File: src/rtl/pht_update_queue.sv
// Write side of the gshare PHT: computes index and next counter value for each resolved
// conditional branch, queues the pairs and drains them into the PHT write port when free.
module pht_update_queue #(
  parameter int unsigned PC_WIDTH            = 32,
  parameter int unsigned INSN_ADDR_BIT_WIDTH = 2,
  parameter int unsigned GHR_WIDTH           = 10,
  parameter int unsigned PHT_ENTRY_NUM       = 2048,
  parameter int unsigned QUEUE_SIZE          = 32,
  localparam int unsigned IDX_W              = $clog2(PHT_ENTRY_NUM),
  localparam int unsigned PTR_W              = $clog2(QUEUE_SIZE)
) (
  input  logic                 clk,
  input  logic                 rst,
  input  logic                 brValid,
  input  logic [PC_WIDTH-1:0]  brAddr,
  input  logic                 brExecTaken,
  input  logic                 brIsCondBr,
  input  logic [GHR_WIDTH-1:0] brGlobalHistory,
  input  logic [1:0]           brPhtPrevValue,
  input  logic                 phtWriteStall,
  output logic                 phtWE,
  output logic [IDX_W-1:0]     phtWA,
  output logic [1:0]           phtWV,
  output logic                 full,
  output logic                 empty,
  output logic [PTR_W:0]       count,
  output logic [15:0]          dropCount
);

  localparam int unsigned EntW = IDX_W + 2;

  logic [IDX_W-1:0] ghr_idx;
  logic [IDX_W-1:0] new_idx;
  logic [1:0]       new_val;
  logic             push_req;
  logic             push_ok;
  logic             drop;
  logic             pop;

  logic [PTR_W-1:0] head_q, head_d;
  logic [PTR_W-1:0] tail_q, tail_d;
  logic [PTR_W:0]   count_q, count_d;
  logic [15:0]      drop_q, drop_d;
  logic [EntW-1:0]  mem [QUEUE_SIZE];
  logic [EntW-1:0]  head_ent;

  // History is zero-extended or truncated (LSBs kept) to the index width.
  if (GHR_WIDTH >= IDX_W) begin : g_ghr_trunc
    assign ghr_idx = brGlobalHistory[IDX_W-1:0];
  end else begin : g_ghr_ext
    assign ghr_idx = {{(IDX_W - GHR_WIDTH){1'b0}}, brGlobalHistory};
  end

  logic unused_inputs;
  assign unused_inputs = ^{brAddr, brGlobalHistory};

  assign new_idx = brAddr[INSN_ADDR_BIT_WIDTH +: IDX_W] ^ ghr_idx;

  always_comb begin
    new_val = brPhtPrevValue;
    if (brExecTaken && brPhtPrevValue != 2'd3) begin
      new_val = brPhtPrevValue + 2'd1;
    end else if (!brExecTaken && brPhtPrevValue != 2'd0) begin
      new_val = brPhtPrevValue - 2'd1;
    end
  end

  assign full  = (count_q == (PTR_W+1)'(QUEUE_SIZE));
  assign empty = (count_q == '0);
  assign count = count_q;
  assign dropCount = drop_q;

  // Gated by rst so a reset cycle never issues a write from discarded entries.
  assign pop   = !empty && !phtWriteStall && !rst;
  assign phtWE = pop;

  // Saturated results are filtered out: they would not change the PHT.
  assign push_req = brValid && brIsCondBr && (new_val != brPhtPrevValue) && !rst;
  assign push_ok  = push_req && (!full || pop);
  assign drop     = push_req && full && !pop;

  assign head_ent = mem[head_q];
  assign phtWA    = empty ? '0 : head_ent[EntW-1:2];
  assign phtWV    = empty ? '0 : head_ent[1:0];

  always_comb begin
    head_d  = head_q;
    tail_d  = tail_q;
    count_d = count_q;
    drop_d  = drop_q;
    if (pop) begin
      head_d = head_q + 1'b1;
    end
    if (push_ok) begin
      tail_d = tail_q + 1'b1;
    end
    if (push_ok && !pop) begin
      count_d = count_q + 1'b1;
    end else if (pop && !push_ok) begin
      count_d = count_q - 1'b1;
    end
    if (drop && drop_q != 16'hFFFF) begin
      drop_d = drop_q + 16'd1;
    end
  end

  always_ff @(posedge clk) begin
    if (rst) begin
      head_q  <= '0;
      tail_q  <= '0;
      count_q <= '0;
      drop_q  <= '0;
    end else begin
      head_q  <= head_d;
      tail_q  <= tail_d;
      count_q <= count_d;
      drop_q  <= drop_d;
    end
  end

  always_ff @(posedge clk) begin
    if (push_ok) begin
      mem[tail_q] <= {new_idx, new_val};
    end
  end

endmodule

File: config.mk
export PLATFORM = ihp-sg13g2
export DESIGN_NAME = pht_update_queue
export DESIGN_NICKNAME = d
export VERILOG_FILES = /design/src/rtl/pht_update_queue.sv
export SDC_FILE = /design/constraint.sdc
export NUM_CORES = 1
export LEC_CHECK = 0
export BUFFER_PORTS_ARGS = -buffer_cell sg13g2_buf_4
export CORE_MARGIN = 30
export CORE_UTILIZATION = 50
export DETAILED_ROUTE_END_ITERATION = 10
export PLACE_DENSITY = 0.69
export SLEW_MARGIN = 20
export SYNTH_ARGS = -nofsm -noshare
export SYNTH_HDL_FRONTEND = slang
export SYNTH_SLANG_ARGS = --single-unit
File: constraint.sdc
create_clock -name clk -period 2.2 [get_ports clk]
set_clock_uncertainty 0.2 [all_clocks]
set_input_delay 0.11 -clock clk [delete_from_list [all_inputs] [get_ports clk]]
set_output_delay 0.11 -clock clk [all_outputs]
set_load 0.03 [all_outputs]
### Word level (Yosys, flattened, before mapping)

Memory sizes are Yosys's and may differ from the RTL's. A register that Yosys moved wholly into a read port is not among the register bits.
Cells that the tools add are included.

* flip-flop bits (word level): 32
* logic and storage cells: 51
* ROM bits: 0
* output and inout bits: 38
* RAM bits: 416
* input bits: 50
* memories kept: 1
* latch bits: 0

Memory list
* mem: words 32, bits a word 13, read ports 1, clocked after memory_dff 1, wr ports 1, line 44 `logic [EntW-1:0] mem [QUEUE_SIZE];`

* reduce and logical (&&, ||, !) cells: 24
* mux-type cells: 10
* eq/ne operators: 4
* order comparisons: 0
* bitwise gates (word level): 1
* div/mod/pow operators: 0
* shift-type cells: 0
* $add $sub $neg: 7
* multiply operators: 0

Operators with widths (number)
* 16-bit by 1-bit adder with 16-bit output (second input constant): 1
* 16-bit != test (second input constant): 1
* 1-bit logical AND: 13
* 6-bit two-way mux: 2
* 11-bit two-way mux: 1
* 11-bit by 10-bit XOR with 11-bit output: 1
* 5-bit by 1-bit adder with 5-bit output (second input constant): 2
* 5-bit two-way mux: 2
* 1-bit logical NOT: 7
* 6-bit by 1-bit adder with 6-bit output (second input constant): 1
* 6-bit == test (second input constant): 1
* 6-bit logical NOT: 1
* 2-bit two-way mux: 3
* 6-bit by 1-bit subtractor with 6-bit output (second input constant): 1
* 2-bit nonzero test: 2
* 2-bit by 1-bit adder with 2-bit output (second input constant): 1
* 1-bit two-way mux: 2
* 2-bit != test: 1
* 2-bit != test (second input constant): 1
* 2-bit by 1-bit subtractor with 2-bit output (second input constant): 1
* 1-bit logical OR: 1

### Logic depth before layout (Yosys ltp)

Gate-level depths: netlist (run 1).

* word-level depth: 12
* mapped depth: 11
* mapped depth without buffers: 6

### Worst setup path before layout (run 1)

Ideal clock, no wire load.

* path type: register -> register
* start point: register count_q[2] (netlist: count[2])
* end point: register drop_q[11] (netlist: dropCount[11])
* setup slack: 538 ps
* path buffers: 3
* arrival time: 1340 ps
* period minus slack after synthesis: 1662 ps
* library setup time: 122 ps
* cell stages (with the launch flop): 9
* data required time: 1878 ps
* cells stage by stage: dfrbpq_1 > buf_16 > or3_1 > buf_4 > nor4_2 > nand4_1 > buf_4 > nor4_2 > mux2_1

* longest elaborated chain between the ends: 7
* elaborated cells on any way between the ends: 9
* those cells by class: 1 x eq/ne; 8 x reduce/logical

RTL lines
* start: declaration: line 42 `logic [PTR_W:0] count_q, count_d;`
* start signal: assignment: line 116 `count_q <= count_d;`
* 6-bit logical NOT: line 69 `assign empty = (count_q == '0);`
* 1-bit logical NOT: line 74 `assign pop = !empty && !phtWriteStall && !rst;`
* 1-bit logical AND (2 in a row): line 74
* 1-bit logical NOT: line 80 `assign drop = push_req && full && !pop;`
* 1-bit logical AND *: line 80
* 1-bit logical AND *: line 102 `if (drop && drop_q != 16'hFFFF) begin`
* end signal: assignment: line 117 `drop_q <= drop_d;`
* end: declaration: line 43 `logic [15:0] drop_q, drop_d;`

Every way passes the cells marked *; elsewhere a longest branch is shown, timed or not.
A chain may end at the register's enable or synchronous reset.

==> results.md, run 1 <==
- Status: complete, but fails checks
- Failing checks: fanout limit
- I/O pins: 88
- Setup violators final: 0
- Power Dens Cells: 462 nW/µm²
- Initial Util: 0.502
- Leak: between 2000 and 2500 nW
- Yosys cell types: 39
- Post-synthesis compound-gate area fraction: 0.109
- DR pass1 iterations: 5
- Hold path depth: 4
- Initial antenna violation count: 0
- Tightest Pin Transition: 0.729 ns
- Final TNS setup: 0 ns
- Reg power frac: 0.518
- Reg2reg end: mem[15][3]
- Worst R2R Setup Slack: roughly 0.15 ns
- CTS sink cnt: between 400 and 500
- Min-Delay Endpoint: mem[4][10]
- CP Capture Type: output port
- Tap cells: 0
- Overall die height: ~340 µm
- DRC: 0
- Post-synth top cells: 453 x dfrbpq_1, 396 x o21ai_1, 375 x nand2_1, 100 x mux4_1, 83 x buf_1
- Max-capacitance violation count: 0
- Final Cell Area: 48300 µm²
- 1st-iter DRT viols: between 1000 and 1500
- Clock network fraction of total power: 0.356
- Yosys top cell area share: 0.551
- Worst slack, placed: between 0.09 and 0.1 ns
- # rows: 75
- Slew Limit Fails: 0
- Grt Metal3 use: 0.131
- Top post-synthesis cells by area: dfrbpq_1 55%, mux4_1 9.5%, o21ai_1 8.9%
- FF+latch count, synth: 453
- First-pass GRT wire length: ~120000 µm
- Total Wirelength: 78400 µm
- Inserted Clock Buffers: between 70 and 80
- Placed wire-length estimate: 59400 µm
- Crit-path slowest cell: a221oi_1
- Seq/Total Area, Yosys: 0.551
- Largest family of logic cells by synthesized area: multiplexers
- DIE AREA: 118000 µm²
- Slew Limit Headroom: 0.709
- Reg2Reg Depth: 5
- Worst hold slack: roughly 0.034 ns
- Worst-path cell chain: buf_8, buf_4, buf_2, mux4_1, a221oi_1, a221oi_1, buf_4
- Most used DFF post-synth: dfrbpq_1
- Synth Instances: 1980
- Total grt overflow: 0
- Mapped Avg Cell Area: 20.3 µm²
- Via density: 6.03
- # diodes: 0
- Wire length per cell: 29.3 µm
- Reg2Reg Launch Point: tail_q[0]
- Max VDD drop: 9.77 mV
- Worst skew pair latency: 0.32 ns
- Synthesis Warnings: 1
- XOR/XNOR Fraction of Synth Area: 0.00793
- Worst Setup Path Type: flip-flop to output port
- Tot GR Track Use: 0.0861
- Switching share of total power: 0.186
- Max FO, Critical Path: 8
- CORE AREA: 80300 µm²
- Pin count of the biggest net entering global routing: 17
- CTS clock-pin slew for the worst setup and hold paths: 0.02 ns
- CP Launch Type: flip-flop
- GRT Max-Usage Layer: Metal2
- WP depth: 7
- Post-route setup slack: 0.0368 ns
- Crit path largest cell delay: roughly 0.28 ns
- CP bufs+invs: 4
- H-tree Lvls: 4
- NetSw: 4.15 mW
- Layout area overhead: 19.8%
- Area post-placement: 44000 µm²
- GR Metal2 Demand/Resource: 0.219
- CP top delay family: buffers and inverters
- Post-route ant nets: 0
- Comb pwr share: 0.126
- Vias in the first global route: 16200
- Most instantiated library cell after synthesis: dfrbpq_1
- Final Power: 22.3 mW
- Metal4 GRT Util: 0.00377
- Worst min-delay path category: primary input to flip-flop
- Post-synthesis simple-gate area fraction: 0.123
- Nets: 2717
- CTS tree: built
- Synth area leader: dfrbpq_1
- Worst EP arrival: 1.85 ns
- Data required, critical path: 1.89 ns
- Routability cong.: 0.475
- Clk buf depth: 3
- Max-fanout violation count: 1
- Horiz. Die Dim: 344 µm
- Fin crit share: 0.983
- Hold Path Origin: brAddr[10]
- Area of the mapped netlist: approximately 40000 µm²
- Unrepaired setup endpoints after global routing: true
- Clk root buf: buf_16
- Crit path time final: 2.16 ns
- Mux cell area share after synthesis: 0.125
- Via Count: 16100
- Port buffer count: 66
- Fmax: about 0.46 GHz
- Internal: approximately 18 mW
- Final hold violation count: 0
- Share of layout cells above drive strength 1: 0.102
[per-layer routing]
layer   part of all wire  vias up  wire (µm)
Metal5           0.00022        -         17
Metal4             0.040        2       3170
Metal3              0.42      418      32800
Metal2              0.54     7403      42400
Metal1                 -     8283          -
[cell type report]
type                    instances  area [µm²]
repair buffers                404        4230
flip-flops and latches        453       22200
clock buffers                  82        3700
tie cells                     453        3290
inverters                      19         105
fillers                      3914       32000
multi-input cells            1262       14700
[state kept, by name (all words and copies together) (netlist names), named ones only]
name	flops
dropCount	16
tail_q	5
head_q	5
mem	416
count	6
[worst register-to-register path, delay by kind of cell, from the launching register on]
| family | cells | stage delay (ns) |
|---|---|---|
| AO/OA/AOI/OAI | 1 | 0.12 |
| buffers and inverters | 1 | 0.26 |
| flip-flops | 1 | 0.25 |
| AND/OR/NAND/NOR | 3 | 1.08 |
[through the flow]
stage                     std cells  utilization
after floorplan                2432            -
after global placement         2553        0.548
after detailed placement       2553        0.548
after CTS                      2645        0.597
after global routing           2673        0.601
final                          2673        0.601
[power by group through the flow]
stage / registers, mW / logic (mW) / clock network (mW)
after CTS: 11.5 / 2.80 / 7.96
after floorplan: 11.6 / 1.85 / 0
final: 11.5 / 2.81 / 7.93
after global placement: 11.6 / 2.72 / 0
after detailed placement: 11.6 / 2.75 / 0
after global routing: 11.5 / 3.00 / 8.29
[repair_timing]
item                                    CTS  global route
pin swaps                                 5            13
hold buffers                              9             0
setup buffers                             1            28
endpoints found under the setup margin   12            80
resized for setup                        21             8
endpoints found under the hold margin    45             0
[placed cells by master (no fill, tap or decap), drive strengths merged, types with 2 or more instances in the layout]
cell type	netlist	routed
buf	245	477
tiehi	1	453
dfrbpq	453	453
o21ai	396	396
nand2	376	376
mux4	100	100
mux2	68	68
nor2	60	60
a21oi	44	44
nand4	42	42
nand2b	28	28
nor3	20	20
inv	19	19
nor2b	17	17
xnor2	16	16
nand3	15	15
a221oi	15	15
and2	12	12
a22oi	11	11
dlygate4sd3	0	9
nor4	8	8
and3	7	7
and4	7	7
or3	6	6
xor2	6	6
a21o	3	3
nand3b	2	2
or2	2	2
[worst max path at each step]
stage	slack, ns	endpoint
after floorplan	0.54	dropCount[11]
after global placement	0.11	mem[26][5]
after detailed placement	0.09	mem[14][2]
after CTS	-0.0001	phtWA[8]
after global routing	-0.04	phtWA[10]
final	0.04	phtWA[10]
[cells by family after synthesis]
logic type | Yosys count
and+or+nand+nor | 603
AOI/OAI and AO/OA | 469
DFF | 453
buffers and inverters | 264
muxes | 168
xor gates and xnor gates | 22
other | 1
No activity file was read; power rests on OpenSTA's default activity.
==> inputs of run 2 (changes only) <==
--- a/config.mk
+++ b/config.mk
@@ -7,9 +7,9 @@
 export LEC_CHECK = 0
 export BUFFER_PORTS_ARGS = -buffer_cell sg13g2_buf_4
 export CORE_MARGIN = 30
-export CORE_UTILIZATION = 50
+export CORE_UTILIZATION = 55
 export DETAILED_ROUTE_END_ITERATION = 10
-export PLACE_DENSITY = 0.69
+export PLACE_DENSITY = 0.75
 export SLEW_MARGIN = 20
 export SYNTH_ARGS = -nofsm -noshare
 export SYNTH_HDL_FRONTEND = slang
==> results.md, run 2 (synthesis gave the netlist of run 1 again) <==
- Hold Path Origin: brPhtPrevValue[1]
- Min-Delay Endpoint: mem[16][0]
- Worst EP arrival: 2.21 ns (+0.36 ns)
- Total Wirelength: 81300 µm (+3.8%)
- Tightest Pin Transition: 0.916 ns (+0.187 ns)
- Crit path largest cell delay: 0.66 ns (+0.38 ns)
- Switching share of total power: 0.187 (+0.000625)
- Area post-placement: 44000 µm² (+0.14%)
- Metal3 WL: 33600 µm (+2.3%)
- Share of layout cells above drive strength 1: 0.102 (+0.000169)
- Metal2 WL: 43300 µm (+2.1%)
- Reg power frac: 0.517 (about the same)
- Worst slack, placed: -0.0266 ns (-0.117 ns)
- CTS tree: built
- # rows: 71 (-5.3%)
- Worst R2R Setup Slack: 0.07 ns (-0.08 ns)
- NetSw: 4.17 mW (+0.46%)
- Commonest non-fill, non-tap cells in the layout: 453 x tiehi, 449 x dfrbpq_1, 396 x o21ai_1
- Overall die height: 331 µm (-3.8%)
- CP Capture Type: flip-flop
- Crit path time final: 2.14 ns (-0.0228 ns)
- I/O pins: 88 (unchanged)
- Crit-path slowest cell: nand4_1
- Wire length on Metal4: 4420 µm (+39%)
- Comb pwr share: 0.129 (+0.003)
- Nets: 2742 (+0.92%)
- Clk buf depth: 3 (unchanged)
- Worst min-delay path category: primary input to flip-flop
- Port buffer count: 66 (unchanged)
- Reg2Reg Launch Point: count[2]
- Post-route setup slack: 0.0596 ns (+0.0228 ns)
- Power Dens Cells: 459 nW/µm² (-0.60%)
- Tot GR Track Use: 0.0961 (+0.0101)
- Max-capacitance violation count: 0 (unchanged)
- Data required, critical path: 2.27 ns (+0.38 ns)
- First-pass GRT wire length: 121000 µm (+2.7%)
- Max FO, Critical Path: 8 (unchanged)
- 1st-iter DRT viols: 1088 (+6.5%)
- Via density: 6.15 (+2.1%)
- Placed wire-length estimate: 59900 µm (+0.87%)
- Wire length per cell: 30.1 µm (+2.8%)
- Inserted Clock Buffers: 74 (unchanged)
- Largest Register: mem
- Slew Limit Headroom: 0.635 (-0.0746)
- Failing checks: fanout limit
- Reg2Reg Depth: 8 (+3)
- Initial antenna violation count: 0 (unchanged)
- Via Count: 16600 (+3.1%)
- Max VDD drop: 10.6 mV (+8.5%)
- Commonest non-fill, non-tap cell in the layout: tiehi
- Hold path depth: 3 (-1)
- Setup violators final: 0 (unchanged)
- Status: complete, but fails checks
- DR pass1 iterations: 5 (unchanged)
- Leak: 1850 nW (-21%)
- Max reg flops: 416 (unchanged)
- CP bufs+invs: 5 (+1)
- Final hold violation count: 0 (unchanged)
- Max-fanout violation count: 1 (unchanged)
- Clock network fraction of total power: 0.354 (-0.002)
- Clk root buf: buf_8
- DIE AREA: 109000 µm² (-7.5%)
- CP top delay family: simple AND/OR/NAND/NOR gates
- CP Launch Type: primary input
- DRC: 0 (unchanged)
- Total grt overflow: 0 (unchanged)
- Unrepaired setup endpoints after global routing: true
- Tap cells: 0 (unchanged)
- Slew Limit Fails: 0 (unchanged)
- H-tree Lvls: 4 (unchanged)
- Pin count of the biggest net entering global routing: 17 (unchanged)
- Worst-path cell chain: dlygate4sd3_1, buf_4, nand3b_1, nor3_2, buf_8, buf_1, nand4_1, buf_2, nand2_1, o21ai_1
- CORE AREA: 72500 µm² (-9.7%)
- Fmax: 0.467 GHz (+1.1%)
- Worst Setup Path Type: primary input to flip-flop
- Reg2reg end: mem[13][3]
- Layout area overhead: 20.7%
- CTS sink cnt: 453 (unchanged)
- Final Cell Area: 48600 µm² (+0.73%)
- Routability cong.: 0.489 (+3.0%)
- Vias in the first global route: 16400 (+1.4%)
- Fin crit share: 0.973 (-0.0104)
- # diodes: 0 (unchanged)
- Post-route ant nets: 0 (unchanged)
- Horiz. Die Dim: 331 µm (-3.8%)
- Worst skew pair latency: 0.40 ns (+0.08 ns)
- Initial Util: 0.555 (+0.0537)
- Internal: 18.1 mW (about the same)
- CTS clock-pin slew for the worst setup and hold paths: 0.02 ns (about the same)
-- run 2: changes by cell type in the layout (fill, tap and decap cells not counted), moves of 3 or more --
| cell | delta |
|---|---|
| buf_2 | -5 |
| dlygate4sd3_1 | +15 |
| buf_4 | +5 |
| buf_1 | +8 |
| buf_8 | +3 |
-- run 2: layout make-up --
| type | instances | area (µm²) |
|---|---|---|
| Multi-Input combinational cell | 1262 | 14700 |
| Fill cell | 3224 | 23900 |
| Clock buffer | 82 | 3680 |
| Timing Repair Buffer | 429 | 4610 |
| Tie cell | 453 | 3290 |
| Sequential cell | 453 | 22200 |
| Inverter | 19 | 107 |
-- run 2: what timing repair did --
action | CTS | global route
pin swaps | 2 | 13
gates resized for setup | 19 | 22
hold buffers | 23 | 1
hold endpoints to repair | 62 | 1
setup endpoints to repair | 13 | 71
setup buffers | 2 | 32
-- run 2: worst max path at each step --
stage	start	to	slack, ns	cells past startpoint
after floorplan	count[2]	dropCount[11]	0.54	8
after global placement	rst	mem[7][6]	-0.005	9
after detailed placement	rst	mem[7][9]	-0.03	9
after CTS	flip-flop	phtWA[1]	0.00008	8
after global routing	count[2]	mem[4][4]	-0.01	10
final	rst	mem[13][3]	0.06	10
-- run 2: per-stage QoR --
| stage | setup TNS, ns | hold slack [ns] | total power, mW | util | cells |
|---|---|---|---|---|---|
| final | 0 | 0.0158 | 22.3 | 0.670 | 2698 |
| after global routing | -0.0314 | 0.00106 | 22.8 | 0.670 | 2698 |
| after CTS | 0 | 0.00844 | 22.3 | 0.664 | 2666 |
| after detailed placement | -0.0676 | 0.0741 | 14.4 | 0.607 | 2559 |
| after global placement | -0.00572 | 0.0701 | 14.3 | 0.607 | 2559 |
| after floorplan | 0 | 0.0603 | 13.4 | - | 2432 |
-- run 2: routing by layer --
layer | share of wire | vias to the layer above | track usage
Metal4 | 0.054 | 13 | 0.00496
Metal5 | 0.0010 | - | 0
Metal3 | 0.41 | 533 | 0.145
Metal2 | 0.53 | 7716 | 0.246
Metal1 | - | 8337 | -
-- run 2: power groups by stage --
| stage | Combinational, mW | Sequential (mW) | Clock [mW] |
|---|---|---|---|
| 3_3_place_gp | 2.69 | 11.6 | 0 |
| 6_report | 2.87 | 11.5 | 7.90 |
| 3_5_place_dp | 2.74 | 11.6 | 0 |
| 4_1_cts | 2.83 | 11.5 | 7.92 |
| 2_1_floorplan | 1.85 | 11.6 | 0 |
| 5_1_grt | 3.05 | 11.5 | 8.23 |
-- run 2: worst reg2reg max path, stage by stage (launching register included) --
cell and delay (ns):
dfrbpq_1 0.28, nor3_2 0.13, nand4_1 0.09, buf_8 0.11
buf_1 0.11, nand4_1 0.64, buf_2 0.28, nand2_1 0.08
o21ai_1 0.08
==> inputs of run 3 (changes only) <==
--- a/config.mk
+++ b/config.mk
@@ -8,8 +8,9 @@
 export BUFFER_PORTS_ARGS = -buffer_cell sg13g2_buf_4
 export CORE_MARGIN = 30
 export CORE_UTILIZATION = 55
+export CTS_BUF_LIST = sg13g2_buf_4 sg13g2_buf_8
 export DETAILED_ROUTE_END_ITERATION = 10
-export PLACE_DENSITY = 0.75
+export PLACE_DENSITY = 0.78
 export SLEW_MARGIN = 20
 export SYNTH_ARGS = -nofsm -noshare
 export SYNTH_HDL_FRONTEND = slang
==> constraint.sdc (replaced) <==
create_clock -name clk -period 1.93 [get_ports clk]
set_clock_uncertainty 0.2 [all_clocks]
set_input_delay 0.0965 -clock clk [delete_from_list [all_inputs] [get_ports clk]]
set_output_delay 0.0965 -clock clk [all_outputs]
set_load 0.03 [all_outputs]
==> results.md, run 3 (synthesis gave the netlist of run 1 again) <==
- Status: complete, but fails checks
- Failing checks: fanout limit, setup timing
- Routability cong.: 0.484 (-0.98%)
- Worst Setup Path Type: flip-flop to output port
- Slew Limit Headroom: 0.689 (+0.0546)
- Dpl cells: 2599 (+1.6%)
- Area post-placement: 44900 µm² (+2.1%)
- CP most frequent cell: buf_8
- CP top delay family: buffers and inverters
- I/O pins: 88 (unchanged)
- Final hold violation count: 0 (unchanged)
- Clk root buf: buf_8
- Power Dens Cells: 462 nW/µm² (+0.63%)
- CORE AREA: 72500 µm² (unchanged)
- CTS clock-pin slew for the worst setup and hold paths: 0.03 ns (about the same)
- DR pass1 iterations: 5 (unchanged)
- First-pass GRT wire length: 121000 µm (about the same)
- Unrepaired setup endpoints after global routing: true
- Filler cells: 3264 (+1.2%)
- Pin count of the biggest net entering global routing: 17 (unchanged)
- Max FO, Critical Path: 8 (unchanged)
- Worst-path cell chain: buf_8, buf_16, buf_8, mux4_1, mux2_1, nand2b_1, a221oi_1, buf_4
- Layout area overhead: 19.5%
- Vias in the first global route: 16700 (+1.9%)
- Largest Register: mem
- Initial antenna violation count: 1 (+1)
- Final Cell Area: 48100 µm² (-0.96%)
- Data required, critical path: 1.63 ns (-0.64 ns)
- CP bufs+invs: 4 (-1)
- Final TNS setup: -0.476 ns (-0.476 ns)
- CP Launch Type: flip-flop
- Crit path time final: 2.01 ns
- Max-fanout violation count: 1 (unchanged)
- Share of layout cells above drive strength 1: 0.130 (+0.0278)
- Post-route ant nets: 0 (unchanged)
- Max reg flops: 416 (unchanged)
- Nets: 2780 (+1.4%)
- Initial Util: 0.555 (unchanged)
- Commonest non-fill, non-tap cell in the layout: tiehi
- DRC: 0 (unchanged)
- Fmax: 0.497 GHz
- Overall die height: 331 µm (unchanged)
- Tightest Pin Transition: 0.779 ns (-0.137 ns)
- Port buffer count: 66 (unchanged)
- Commonest non-fill, non-tap cells in the layout: 453 x tiehi, 448 x dfrbpq_1, 396 x o21ai_1
- Fin crit share: 1.04
- H-tree Lvls: 4 (unchanged)
- Worst min-delay path category: primary input to flip-flop
- Slew Limit Fails: 0 (unchanged)
- Worst slack, placed: -0.145 ns (-0.119 ns)
- Wire length per cell: 29.4 µm (-2.6%)
- Via Count: 16800 (+1.4%)
- Setup violators final: 14 (+14)
- # diodes: 0 (unchanged)
- Worst hold slack: 0.0137 ns (-0.00214 ns)
- # rows: 71 (unchanged)
- Tap cells: 0 (unchanged)
- Crit path largest cell delay: 0.29 ns (-0.37 ns)
- CP Capture Type: output port
- Inserted Clock Buffers: 74 (unchanged)
- Leak: 1860 nW (+0.67%)
- Post-route setup slack: -0.0832 ns (-0.143 ns)
- DIE AREA: 109000 µm² (unchanged)
- Placed wire-length estimate: 61100 µm (+2.1%)
- Worst EP arrival: 1.72 ns (-0.49 ns)
- Tot GR Track Use: 0.0953 (-0.000860)
- Max-capacitance violation count: 0 (unchanged)
- CTS sink cnt: 453 (unchanged)
- Horiz. Die Dim: 331 µm (unchanged)
- Total Wirelength: 80400 µm (-1.2%)
- CTS tree: built
- Crit-path slowest cell: a221oi_1
- Via density: 6.15 (about the same)
- 1st-iter DRT viols: 1034 (-5.0%)
- Clk buf depth: 3 (unchanged)
- Max VDD drop: 16.8 mV (+59%)
- Final non-filler cell total: 2737 (+1.4%)
- Total grt overflow: 0 (unchanged)
- Worst skew pair latency: 0.35 ns (-0.05 ns)
==> run 3: final cells by class <==
class | count | area (µm²) | area share
timing repair buffer | 467 | 5830 | 0.121
sequential | 453 | 22200 | 0.461
tie | 453 | 3290 | 0.0683
clock inverter | 2 | 12.7 | 0.000264
multi-input combinational | 1262 | 14800 | 0.307
inverter | 19 | 105 | 0.00219
clock buffer | 81 | 1910 | 0.0397
==> run 3: final timing paths <==
check        cells past startpoint    endpoint          startpoint  slack (ns)
max                              8    phtWA[0]           flip-flop       -0.08
min                              3   mem[3][2]  brGlobalHistory[0]        0.01
min reg2reg                      2   mem[2][7]           mem[2][7]        0.08
max reg2reg                      7  mem[29][1]            count[4]        0.02
==> run 3: through the flow <==
step                      utilization  power [mW]
after floorplan                     -        15.3
after global placement          0.619        16.5
after detailed placement        0.620        16.5
after CTS                       0.657        22.1
after global routing            0.664        22.8
final                           0.664        22.2
==> run 3: routing by layer <==
layer   track usage  vias to the layer above  wire length (µm)
Metal5            0                        -                33
Metal4      0.00610                        2              4540
Metal3        0.142                      592             32800
Metal2        0.245                     7823             42900
Metal1            -                     8409                 -
==> run 3: power by group <==
group | switching [mW] | total, mW | internal [mW]
Combinational | 1.80 | 3.67 | 1.87
Sequential | 0.0938 | 13.1 | 13.0
Clock | 2.38 | 5.47 | 3.09
Total | 4.27 | 22.2 | 18.0
==> run 3: timing repair <==
action,4_1_cts,5_1_grt
setup buffers,20,24
resized for setup,50,33
hold buffers,11,0
setup endpoints to repair,46,114
pin swaps,14,25
endpoints found under the hold margin,52,0
==> run 3: tightest hold or removal path, stage by stage <==
cell and delay (ns):
buf_4 0.07, xnor2_1 0.24, o21ai_1 0.11
